==> src/rtl/button_press_ctrl.sv <==
// Push-button controller: 2-flop synchronizer, debounce, short/long press
// classification and auto-repeat, all outputs registered.
module button_press_ctrl #(
  parameter int unsigned DEBOUNCE_CYC = 4,
  parameter int unsigned LONG_CYC     = 16,
  parameter int unsigned REPEAT_CYC   = 8
) (
  input  logic clk,
  input  logic rst_n,
  input  logic btn,
  input  logic en,
  output logic pressed,
  output logic short_press,
  output logic long_press,
  output logic repeat_pulse
);

  localparam int unsigned MaxDl  = (DEBOUNCE_CYC > LONG_CYC) ? DEBOUNCE_CYC : LONG_CYC;
  localparam int unsigned MaxCyc = (MaxDl > REPEAT_CYC) ? MaxDl : REPEAT_CYC;
  // Counters only ever reach MaxCyc-1, so $clog2 bits suffice.
  localparam int unsigned CntW   = (MaxCyc > 1) ? $clog2(MaxCyc) : 1;

  localparam logic [CntW-1:0] DbLast   = CntW'(DEBOUNCE_CYC - 1);
  localparam logic [CntW-1:0] LongLast = CntW'(LONG_CYC - 1);
  localparam logic [CntW-1:0] RepLast  = CntW'(REPEAT_CYC - 1);
  localparam logic [CntW-1:0] CntZero  = '0;
  localparam logic [CntW-1:0] CntOne   = CntW'(1);

  typedef enum logic [2:0] {
    StIdle,
    StDbPress,
    StHeld,
    StLongHeld,
    StDbRelease
  } state_e;

  state_e          state_q, state_d;
  logic            ff1_q, ff1_d;
  logic            ff2_q, ff2_d;
  logic [CntW-1:0] cnt_q, cnt_d;
  logic [CntW-1:0] hold_cnt_q, hold_cnt_d;
  logic [CntW-1:0] rep_cnt_q, rep_cnt_d;
  logic            long_flag_q, long_flag_d;
  logic            pressed_q, pressed_d;
  logic            short_q, short_d;
  logic            long_q, long_d;
  logic            rep_pulse_q, rep_pulse_d;
  logic            btn_s;

  assign btn_s = ff2_q;

  always_comb begin
    ff1_d       = btn;
    ff2_d       = ff1_q;
    state_d     = state_q;
    cnt_d       = cnt_q;
    hold_cnt_d  = hold_cnt_q;
    rep_cnt_d   = rep_cnt_q;
    long_flag_d = long_flag_q;
    pressed_d   = pressed_q;
    short_d     = 1'b0;
    long_d      = 1'b0;
    rep_pulse_d = 1'b0;

    if (!en) begin
      state_d     = StIdle;
      cnt_d       = CntZero;
      hold_cnt_d  = CntZero;
      rep_cnt_d   = CntZero;
      long_flag_d = 1'b0;
      pressed_d   = 1'b0;
    end else begin
      unique case (state_q)
        StIdle: begin
          pressed_d = 1'b0;
          if (btn_s) begin
            state_d = StDbPress;
            cnt_d   = CntOne;
          end
        end

        StDbPress: begin
          if (!btn_s) begin
            state_d = StIdle;
            cnt_d   = CntZero;
          end else if (cnt_q == DbLast) begin
            state_d    = StHeld;
            pressed_d  = 1'b1;
            hold_cnt_d = CntZero;
            cnt_d      = CntZero;
          end else begin
            cnt_d = cnt_q + 1'b1;
          end
        end

        StHeld: begin
          if (!btn_s) begin
            state_d     = StDbRelease;
            cnt_d       = CntOne;
            long_flag_d = 1'b0;
          end else if (hold_cnt_q == LongLast) begin
            state_d   = StLongHeld;
            long_d    = 1'b1;
            rep_cnt_d = CntZero;
          end else begin
            hold_cnt_d = hold_cnt_q + 1'b1;
          end
        end

        StLongHeld: begin
          if (!btn_s) begin
            state_d     = StDbRelease;
            cnt_d       = CntOne;
            long_flag_d = 1'b1;
          end else if (rep_cnt_q == RepLast) begin
            rep_pulse_d = 1'b1;
            rep_cnt_d   = CntZero;
          end else begin
            rep_cnt_d = rep_cnt_q + 1'b1;
          end
        end

        StDbRelease: begin
          // Hold/repeat counts stay frozen so a bounce resumes where it left off.
          if (btn_s) begin
            state_d = long_flag_q ? StLongHeld : StHeld;
            cnt_d   = CntZero;
          end else if (cnt_q == DbLast) begin
            state_d     = StIdle;
            pressed_d   = 1'b0;
            short_d     = ~long_flag_q;
            cnt_d       = CntZero;
            hold_cnt_d  = CntZero;
            rep_cnt_d   = CntZero;
            long_flag_d = 1'b0;
          end else begin
            cnt_d = cnt_q + 1'b1;
          end
        end

        default: begin
          state_d   = StIdle;
          pressed_d = 1'b0;
        end
      endcase
    end
  end

  always_ff @(posedge clk) begin
    if (!rst_n) begin
      state_q     <= StIdle;
      ff1_q       <= 1'b0;
      ff2_q       <= 1'b0;
      cnt_q       <= CntZero;
      hold_cnt_q  <= CntZero;
      rep_cnt_q   <= CntZero;
      long_flag_q <= 1'b0;
      pressed_q   <= 1'b0;
      short_q     <= 1'b0;
      long_q      <= 1'b0;
      rep_pulse_q <= 1'b0;
    end else begin
      state_q     <= state_d;
      ff1_q       <= ff1_d;
      ff2_q       <= ff2_d;
      cnt_q       <= cnt_d;
      hold_cnt_q  <= hold_cnt_d;
      rep_cnt_q   <= rep_cnt_d;
      long_flag_q <= long_flag_d;
      pressed_q   <= pressed_d;
      short_q     <= short_d;
      long_q      <= long_d;
      rep_pulse_q <= rep_pulse_d;
    end
  end

  assign pressed      = pressed_q;
  assign short_press  = short_q;
  assign long_press   = long_q;
  assign repeat_pulse = rep_pulse_q;

endmodule
==> config.mk <==
export PLATFORM = asap7
export DESIGN_NAME = button_press_ctrl
export DESIGN_NICKNAME = d
export VERILOG_FILES = /design/src/rtl/button_press_ctrl.sv
export SDC_FILE = /design/constraint.sdc
export NUM_CORES = 1
export LEC_CHECK = 0
export CORE_MARGIN = 1
export CORE_UTILIZATION = 50
export CORNER = BC
export DETAILED_ROUTE_END_ITERATION = 12
export DONT_BUFFER_PORTS = 1
export PLACE_DENSITY_LB_ADDON = 0.05
export SYNTH_ARGS = -nofsm -noshare
export SYNTH_HDL_FRONTEND = slang
export SYNTH_SLANG_ARGS = --single-unit
==> constraint.sdc <==
# times in ps, capacitances in fF
create_clock -name clk -period 520 [get_ports clk]
set_input_delay 0 -clock clk [delete_from_list [all_inputs] [get_ports clk]]
set_output_delay 0 -clock clk [all_outputs]
set_load 3 [all_outputs]
==> results of run 1 <==
[repair_timing]
item	CTS	global route
hold endpoints to repair	12	0
hold buffers	12	0
resized for setup	0	0
[path summary, 6_finish.rpt]
| path | startpoint | to | slack [ps] |
|---|---|---|---|
| min reg2reg | rep_cnt_q[3] | repeat_pulse | 41 |
| max | btn_s | hold_cnt_q[1] | 311 |
| max reg2reg | btn_s | hold_cnt_q[1] | 311 |
| min | rst_n | btn_s | 2 |
[sequential cells by signal, summed over array words and instances, names as in the netlist]
signal,cells
cnt_q,4
hold_cnt_q,4
rep_cnt_q,4
state_q,3
btn_s,1
ff1_q,1
long_flag_q,1
long_press,1
pressed,1
repeat_pulse,1
short_press,1
[cells by family after synthesis]
logic type,Yosys count,share of synthesized area (%)
AOI/OAI and AO/OA,40,24.01
buffers and inverters,29,9.716
DFF,22,34.76
and+or+nand+nor,62,31.52
[through the flow]
stage	total power, W	cells	hold WS [ps]	cell area [um2]	setup WS (ps)
final	0.00009728	204	2.271	19.99	311.2
after CTS	0.00009801	204	1.721	19.99	314.9
after detailed placement	0.00007118	189	2.287	18.90	309.2
after global placement	0.00007114	189	2.324	18.90	313.9
after floorplan	0.00007097	153	2.153	18.46	347.9
after global routing	0.00009950	204	1.659	19.99	305.4
[tightest hold or removal path: cells and delay by family]
| kind | cells | cell delay [ps] |
|---|---|---|
| buffers and inverters | 3 | 37 |
| and+or+nand+nor | 1 | 14 |
[Yosys cell counts (all sizes together)]
cell type | n | share of area, %
OAI22 | 1 | 0.79
INV | 21 | 5.1
AOI22 | 1 | 0.79
OA21 | 6 | 3.3
AO33 | 1 | 0.79
NOR2 | 6 | 2.8
OR3 | 3 | 1.4
OA211 | 3 | 1.9
AOI21 | 5 | 3.2
AO21 | 14 | 6.6
NAND3 | 1 | 0.87
OAI21 | 2 | 1.3
AOI211 | 2 | 1.9
AND3 | 17 | 8.1
AND2 | 11 | 5.2
NAND2 | 7 | 3.3
AND5 | 2 | 1.3
OR4 | 5 | 2.8
AND4 | 10 | 5.7
BUF | 8 | 4.6
DFFHQN | 22 | 35
AO32 | 4 | 2.5
AO222 | 1 | 0.95
[power groups by stage]
| stage | registers, W | logic [W] | clock network, W |
|---|---|---|---|
| floorplan | 0.0000665 | 0.00000446 | 0 |
| global placement | 0.0000670 | 0.00000415 | 0 |
| detailed placement | 0.0000670 | 0.00000417 | 0 |
| CTS | 0.0000644 | 0.00000612 | 0.0000275 |
| global route | 0.0000645 | 0.00000644 | 0.0000286 |
| finish | 0.0000644 | 0.00000612 | 0.0000267 |
[per-layer routing]
| metal | wire (um) | share of wire, % |
|---|---|---|
| M2 | 134 | 43 |
| M3 | 142 | 46 |
| M4 | 25 | 8.1 |
| M5 | 7 | 2.3 |
| M6 | 0 | 0 |
| M7 | 0 | 0 |
[area by class of cell]
cell class                      instances  area (um2)
Tap cell                               44       1.283
Sequential cell                        22       6.415
Timing Repair Buffer                   12      0.8748
Multi-Input combinational cell        102       10.25
Clock buffer                            3      0.2187
Fill cell                             207       15.94
Inverter                               21      0.9477
==> run metrics, run 1 <==
status=complete, no violations; register bit total from synthesis=22; most common cell after layout, fill and taps aside=DFFHQNx1; Remaining DRCs=0; period utilization=40.16%; Fin. Hold Viols=0; Worst path top cell family by delay=flip-flops; Tot GR Track Use=6.080%; worst slew pin tran=around 89 ps; CTS tree=built; RSZ-0062 raised after global routing=false; via count=roughly 1400; GR Util M3=around 11%; CP max stage cell=DFFHQNx1; diodes inserted=0; sequential area share after synthesis=about a third; Placeable Area=35.93 um2; worst-case reg-to-reg path depth=5; most heavily used metal layer in global routing=M2; min-delay worst type=in2reg; Remaining Overflow, GRT=0; Int Pwr=around 0.000075 W; vias in the first global route=roughly 1200; Netlist cell types=28; Post-Syn Area=18.46 um2; clock power share=27.5%; clock sink total=22; endpoints failing setup=0; hpwl dp=220.4 um; drt first-iter violations=46; Synth Area per Inst=approximately 0.12 um2; Setup CP Type=reg2reg; worst-path maximum fanout=14; cell count along the critical path=5; f_max=4788 MHz; count of pins over their slew limit=0; worst vdd ir=roughly 1.3 mV; CP max stage delay=74 ps; Min-Delay Path Depth=4; sequential fraction of design power=about two thirds; Most common cell on crit path=AO32x1; Die Y=8.075 um; Leak=12.26 nW; Final Critical Period=208.9 ps; switching power=between 0.00002 and 0.000025 W; H-tree depth=1; Placer Congestion=~0.47; setup tns final=0 ps; via/cell ratio=6.755; Switching Fraction=between 20% and 30%; Synth Instances=about 150; PD cells=4866 nW/um2; Worst Path Buf+Inv=1; crit-path cells=INVx1, AND4x2, AOI21x1, AO32x1, AO32x1; Starting Density=51.38%; nets=approximately 170; share of layout cells above drive strength 1=25.62%; Reg clk slew, reported paths=26 ps; M4 Track Usage GR=1.636%; Layout area overhead=8.296%; die width=8.075 um; pin count of the biggest net entering global routing=20; cell row count=22; WP data required=roughly 560 ps; grt M2 use=14.55%; Syn Nets=157; clk_skew=~2.6 ps; DRT Pass-1 Iters=2; Rel. slew slack=just over 70%; clock root buffer=BUFx2; DRT Wirelength=310 um; CTS Buf Count=3; Die ar.=approximately 65 um2; top-level I/O count=8; WL/cell=1.520 um; crit path launch type=flip-flop; max cap viols=0; combinational share of power=6.3%; Final ANT Viol Nets=0; Yosys warnings=1; # port buffers=0; first-pass GRT wire length=roughly 520 um; kind of end point of the critical path=flip-flop; clock buffer depth=2; most frequent cells in the layout=DFFHQNx1 (22), INVx1 (20), AND3x1 (17); Data arrival, critical path=around 250 ps; post-CTS setup buffer count=0; final core utilization=roughly 56%; worst-skew pair later-pin latency=around 35 ps
No activity file was read; power rests on OpenSTA's default activity.
==> run 2, diff against run 1 <==
==> constraint.sdc (replaced) <==
# times in ps, capacitances in fF
create_clock -name clk -period 170 [get_ports clk]
set_input_delay 0 -clock clk [delete_from_list [all_inputs] [get_ports clk]]
set_output_delay 0 -clock clk [all_outputs]
set_load 3 [all_outputs]
==> run 2 against run 1 <==
Against the previous run: wire length rose by 12%; setup slack got worse by 310 ps; critical endpoint unchanged; global-route usage rose by 0.56 points; clock power rose to 3.7 times the previous value.
==> run metrics, run 2 (same netlist as run 1, synthesis figures left out) <==
H-tree depth=1 (unchanged); via/cell ratio=6.397 (was 6.755); clock sink total=22 (unchanged); setup tns final=0 ps (unchanged); WP data required=207 ps (was 557 ps); Final Critical Period=167.9 ps (was 208.9 ps); die width=8.075 um (unchanged); top-level I/O count=8 (unchanged); worst-path maximum fanout=6 (was 14); period utilization=98.77% (was 40.16%); hpwl dp=255.6 um (was 220.4 um); Tot GR Track Use=6.636% (was 6.080%); CP max stage delay=48 ps (was 74 ps); routed length on M3=173 um (was 142 um); DRT Pass-1 Iters=2 (unchanged); Die ar.=65.21 um2 (unchanged); Starting Density=51.38% (unchanged); Placed Cells=210 (was 189); Hold WS=1.977 ps (was 2.271 ps); CP max stage cell=DFFHQNx1 (unchanged); share of layout cells above drive strength 1=38.95% (was 25.62%); diodes inserted=0 (unchanged); Placer Congestion=0.4987 (was 0.4704); Switching Fraction=23.09% (was 23.23%); Reg clk slew, reported paths=27 ps (was 26 ps); DRT Wirelength=348 um (was 310 um); kind of end point of the critical path=flip-flop (unchanged); Leak=16.91 nW (was 12.26 nW); Post-DP Area=20.91 um2 (was 18.90 um2); count of pins over their slew limit=0 (unchanged); via count=1497 (was 1378); design area=22.88 um2 (was 19.99 um2); Placeable Area=35.93 um2 (unchanged); most common cell after layout, fill and taps aside=BUFx3 (was DFFHQNx1); Layout area overhead=23.94% (was 8.296%); worst-skew pair later-pin latency=36 ps (was 35 ps); crit-path cells=BUFx6f, NOR2x1, AND4x1, AOI21x1, AO32x1, AO32x1 (was INVx1, AND4x2, AOI21x1, AO32x1, AO32x1); WL M2=143 um (was 134 um); cell row count=22 (unchanged); CTS tree=built (unchanged); vias in the first global route=1309 (was 1237); first-pass GRT wire length=567 um (was 518 um); WL/cell=1.487 um (was 1.520 um); crit path launch type=flip-flop (unchanged); Fin. Hold Viols=0 (unchanged); Most common cell on crit path=AO32x1 (unchanged); WL M4=23 um (was 25 um); f_max=5956 MHz (was 4788 MHz); combinational share of power=8.1% (was 6.3%); top flop regs=cnt_q x4, hold_cnt_q x4, rep_cnt_q x4 (unchanged); sequential fraction of design power=60.9% (was 66.2%); worst slew pin tran=51.41 ps (was 89.49 ps); endpoints failing setup=0 (unchanged); Setup CP Type=reg2reg (unchanged); clock buffer depth=2 (unchanged); clk_skew=2.976 ps (was 2.561 ps); Non-Filler Instances=234 (was 204); switching power=0.00007405 W (was 0.00002260 W); CTS Buf Count=3 (unchanged); # port buffers=0 (unchanged); clock root buffer=BUFx2 (unchanged); Remaining DRCs=0 (unchanged); PD cells=14020 nW/um2 (was 4866 nW/um2); RSZ-0062 raised after global routing=true (was false); Rel. slew slack=83.94% (was 72.04%); clock power share=31.0% (was 27.5%); Data arrival, critical path=205 ps (was 246 ps); Die Y=8.075 um (unchanged); pin count of the biggest net entering global routing=20 (unchanged); Final ANT Viol Nets=0 (unchanged); most frequent cells in the layout=BUFx3 (27), INVx1 (20), DFFHQNx1 (20) (was DFFHQNx1 (22), INVx1 (20), AND3x1 (17)); max cap viols=0 (unchanged); drt first-iter violations=11 (was 46); status=complete, no violations (unchanged); worst vdd ir=4.261 mV (was 1.326 mV); Int Pwr=0.0002466 W (was 0.00007467 W); nets=195 (was 166); Remaining Overflow, GRT=0 (unchanged); min-delay worst type=in2reg (unchanged); Overall Power=0.0003207 W (was 0.00009728 W)
==> run 2: per-stage QoR <==
| step | utilization [%] | worst slack, ps |
|---|---|---|
| 5_1_grt | 63.68 | -1.623 |
| 3_3_place_gp | 58.20 | -4.288 |
| 2_1_floorplan | - | 0.2639 |
| 4_1_cts | 62.13 | 0.2223 |
| 6_report | 63.68 | 2.089 |
| 3_5_place_dp | 58.20 | -5.340 |
==> run 2: worst paths after layout <==
| check | from | slack (ps) | to | cells after the start |
|---|---|---|---|---|
| setup / recovery | btn_s | 2 | hold_cnt_q[1] | 6 |
| setup reg to reg | btn_s | 2 | hold_cnt_q[1] | 6 |
| hold reg to reg | rep_cnt_q[3] | 40 | repeat_pulse | 1 |
| hold / removal | rst_n | 2 | btn_s | 4 |
==> run 2: worst max-delay path: cells and delay by family (launching register included) <==
kind	cells	cell delay [ps]
AO/OA/AOI/OAI	3	64
buffers and inverters	1	19
flip-flops	1	48
AND/OR/NAND/NOR	2	37
==> run 2: power by group through the flow <==
stage | clock network [W] | registers, W | logic [W]
6_report | 0.0000993 | 0.000195 | 0.0000259
5_1_grt | 0.000104 | 0.000196 | 0.0000269
4_1_cts | 0.000101 | 0.000195 | 0.0000252
3_5_place_dp | 0 | 0.000203 | 0.0000181
3_3_place_gp | 0 | 0.000203 | 0.0000181
2_1_floorplan | 0 | 0.000203 | 0.0000136
==> run 2: cell type report <==
cell class	instances	area, um2
Fill cell	195	13.05
Clock buffer	4	0.3353
Timing Repair Buffer	41	3.601
Inverter	21	0.9477
Multi-Input combinational cell	102	10.26
Sequential cell	22	6.444
Tap cell	44	1.283
==> run 2: what timing repair did <==
action	CTS	global route
resized for setup	1	2
pin swaps	1	7
hold buffers	11	0
endpoints found under the setup margin	3	5
endpoints found under the hold margin	12	0
setup buffers	3	6
==> run 2: per-layer routing <==
layer  share of wire [%]  track usage, %  vias to the layer above
M1                     -               -                      621
M2                    41           15.30                      783
M3                    50           13.36                       84
M4                   6.6           1.322                        9
M5                   2.0           2.247                        0
M6                     0               0                        0
M7                     0               0                        -
==> run 3, diff against run 2 <==
--- a/config.mk
+++ b/config.mk
@@ -5,6 +5,7 @@
 export SDC_FILE = /design/constraint.sdc
 export NUM_CORES = 1
 export LEC_CHECK = 0
+export ABC_AREA = 1
 export CORE_MARGIN = 1
 export CORE_UTILIZATION = 50
 export CORNER = BC
==> run 3 against run 2 <==
Against the previous run: the run now ends with negative setup slack unresolved; combinational power rose to 4.3 times the previous value; cell count up 25%; die area up 25%; setup slack worse by 5.2 ps; first-iteration DRC count down 45%; critical endpoint is now cnt_q[3]; largest cell class unchanged; highest routed layer unchanged.
==> run metrics, run 3 <==
most frequent cell after synthesis=NAND2x1 (was DFFHQNx1); Data arrival, critical path=199 ps (was 205 ps); Fin. Hold Viols=0 (unchanged); max cap viols=0 (unchanged); switching power=0.0001297 W (was 0.00007405 W); top flop regs=cnt_q x4, hold_cnt_q x4, rep_cnt_q x4 (unchanged); clock root buffer=BUFx2 (unchanged); R2R setup slack=-3 ps (was 2 ps); die width=9.017 um (was 8.075 um); Layout area overhead=23.09% (was 23.94%); sequential area share after synthesis=26.05% (was 34.76%); combinational share of power=26.9% (was 8.1%); most heavily used metal layer in global routing=M3 (was M2); clk_skew=3.261 ps (was 2.976 ps); first-pass GRT wire length=740 um (was 567 um); M4 Track Usage GR=1.302% (was 1.322%); Placer Congestion=0.5241 (was 0.4987); Synth Area per Inst=0.1303 um2 (was 0.1206 um2); register bit total from synthesis=22 (unchanged); status=finished, violations left (was complete, no violations); Crit. Startpoint=state_q[0] (was btn_s); Remaining DRCs=0 (unchanged); WP data required=196 ps (was 207 ps); violated checks=negative setup slack; clock power share=25.0% (was 31.0%); worst slew pin tran=71.97 ps (was 51.41 ps); Netlist cell types=32 (was 28); pin count of the biggest net entering global routing=13 (was 20); Syn Nets=193 (was 157); R2R Path Start=state_q[0] (was btn_s); worst setup path endpoint=cnt_q[3] (was hold_cnt_q[1]); CP max stage delay=58 ps (was 48 ps); Final Critical Period=173.1 ps (was 167.9 ps); worst-skew pair later-pin latency=37 ps (was 36 ps); clock buffer depth=2 (unchanged); crit path launch type=flip-flop (unchanged); vias in the first global route=1697 (was 1309); dpl ws=-1.879 ps (was -5.340 ps); min-delay worst type=in2reg (unchanged); Placeable Area=47.02 um2 (was 35.93 um2); Worst path top cell family by delay=flip-flops (was compound AO/OA/AOI/OAI gates); synth cell count leaders=NAND2x1 (27), NOR2x1 (23), DFFHQNx1 (22), AOI21x1 (15), INVx1 (15) (was DFFHQNx1 (22), INVx1 (20), AND3x1 (17), AO21x1 (14), AND2x2 (11)); Remaining Overflow, GRT=0 (unchanged); top-area cell type share of the netlist area=26.05% (was 34.76%); most common cell after layout, fill and taps aside=BUFx3 (unchanged); Leak=22.51 nW (was 16.91 nW); RR Endpoint=cnt_q[3] (was hold_cnt_q[1]); period utilization=101.8% (was 98.77%); # port buffers=0 (unchanged); DRT Wirelength=451 um (was 348 um); dominant synthesized flop cell=DFFHQNx1 (unchanged); PD cells=13700 nW/um2 (was 14020 nW/um2); clock sink total=22 (unchanged); CTS tree=built (unchanged); worst vdd ir=3.390 mV (was 4.261 mV); cell taking the most area after synthesis=DFFHQNx1 (unchanged); Starting Density=52.37% (was 51.38%); f_max=5778 MHz (was 5956 MHz); Die Y=9.017 um (was 8.075 um); drt first-iter violations=6 (was 11); Yosys warnings=1 (unchanged); cell row count=25 (was 22); sequential fraction of design power=48.1% (was 60.9%); count of pins over their slew limit=0 (unchanged); FF+latch area=6.430 um2 (was 6.444 um2); cell count along the critical path=8 (was 6); diodes inserted=0 (unchanged); share of flip-flops with an asynchronous set or reset=0% (unchanged); Setup CP Type=reg2reg (unchanged); nets=247 (was 195); crit-path cells=BUFx6f, INVx8, NAND2x2, NOR2x1, BUFx3, NOR2x2, OR3x1, AOI21x1 (was BUFx6f, NOR2x1, AND4x1, AOI21x1, AO32x1, AO32x1); worst-case reg-to-reg path depth=8 (was 6); Worst Path Buf+Inv=3 (was 1); final core utilization=64.47% (was 63.68%); Fill cells=262 (was 195); Switching Fraction=31.23% (was 23.09%); Int Pwr=0.0002857 W (was 0.0002466 W); Final ANT Viol Nets=0 (unchanged); most frequent cells in the layout=BUFx3 (35), NAND2x1 (26), NOR2x1 (22) (was BUFx3 (27), INVx1 (20), DFFHQNx1 (20)); CP max stage cell=DFFHQNx2 (was DFFHQNx1); CTS Buf Count=3 (unchanged); hpwl dp=351.4 um (was 255.6 um); endpoints failing setup=6 (was 0); DRT Pass-1 Iters=2 (unchanged); Reg clk slew, reported paths=31 ps (was 27 ps); WL/cell=1.545 um (was 1.487 um); synth top area cells=DFFHQNx1 (26%), NAND2x1 (9.6%), NOR2x1 (8.2%) (was DFFHQNx1 (35%), AND3x1 (8.1%), AO21x1 (6.6%)); H-tree depth=1 (unchanged); via count=1695 (was 1497); GR Util M3=16.93% (was 13.36%); worst-path maximum fanout=5 (was 6); multi-input logic area=15.73 um2 (was 10.26 um2); grt M2 use=15.09% (was 15.30%); final worst slack=-3.070 ps (was 2.089 ps); share of layout cells above drive strength 1=46.28% (was 38.95%); top-level I/O count=8 (unchanged); Synth Instances=189 (was 153); RSZ-0062 raised after global routing=true (unchanged); Rel. slew slack=77.51% (was 83.94%); Die ar.=81.31 um2 (was 65.21 um2); via/cell ratio=5.805 (was 6.397); Post-Syn Area=24.63 um2 (was 18.46 um2); kind of end point of the critical path=flip-flop (unchanged); Tot GR Track Use=7.405% (was 6.636%)
-- run 3: cell types whose count changed after synthesis, moves of 4 or more --
cell,before,now
AO32x1,4,0
BUFx12f,0,4
NAND2x2,0,9
AO21x1,14,8
AND4x1,8,1
INVx1,20,15
NOR2x2,0,12
AND3x1,17,0
AOI21x1,5,15
NOR2x1,6,23
NAND2x1,7,27
AND2x2,11,7
OAI21x1,2,11
-- run 3: cell families after synthesis --
kind of cell	count (synthesis)	share of synthesized area (%)
AO/OA/AOI/OAI	45	20.72
XOR/XNOR	3	1.954
buffers and inverters	28	10.54
flip-flops	22	26.05
AND/OR/NAND/NOR	91	40.73
-- run 3: worst min path at each step --
stage,depth (start not counted),to,from,slack (ps)
6_report,6,btn_s,rst_n,9
5_1_grt,6,btn_s,rst_n,9
4_1_cts,6,btn_s,rst_n,6
3_5_place_dp,2,btn_s,rst_n,0.4
3_3_place_gp,2,btn_s,rst_n,0.2
2_1_floorplan,2,btn_s,rst_n,-0.2
-- run 3: power groups by stage --
stage / Clock (W) / Sequential [W] / Combinational (W)
final: 0.000104 / 0.000200 / 0.000112
after global routing: 0.000110 / 0.000200 / 0.000116
after CTS: 0.000107 / 0.000200 / 0.000108
after detailed placement: 0 / 0.000208 / 0.000101
after global placement: 0 / 0.000207 / 0.000101
after floorplan: 0 / 0.000208 / 0.0000831
-- run 3: area by class of cell --
class / instances / area share, %
Multi-Input combinational cell: 139 / 51.90
Sequential cell: 22 / 21.21
Timing Repair Buffer: 54 / 16.11
Inverter: 23 / 4.858
Tap cell: 50 / 4.810
Clock buffer: 4 / 1.106
-- run 3: timing repair --
item | in CTS | in global routing
pin swaps | 4 | 10
setup endpoints to repair | 9 | 16
gates resized for setup | 1 | 3
hold buffers | 13 | 0
setup buffers | 0 | 8
endpoints found under the hold margin | 9 | 0
-- run 3: metal layers --
layer / up-vias / wire length [um]
M7: - / 0
M6: 0 / 0
M5: 0 / 10
M4: 10 / 20
M3: 59 / 248
M2: 917 / 171
M1: 709 / -
-- run 3: worst min-delay path, cell delays in order --
cell and delay, ps:
BUFx2 10, BUFx2 13, INVx1 5, BUFx2 12
NOR2x1 6, BUFx2 13
-- run 3: through the flow --
step / hold WS, ps / std cells / area (um2) / TNS, ps / power (W)
floorplan: -0.2387 / 189 / 24.64 / 0 / 0.0002912
global placement: 0.2373 / 267 / 28.15 / -1.659 / 0.0003081
detailed placement: 0.4056 / 267 / 28.15 / -6.823 / 0.0003085
CTS: 6.479 / 284 / 29.50 / -6.592 / 0.0004148
global route: 9.188 / 292 / 30.31 / -83.36 / 0.0004260
finish: 8.506 / 292 / 30.31 / -7.825 / 0.0004154
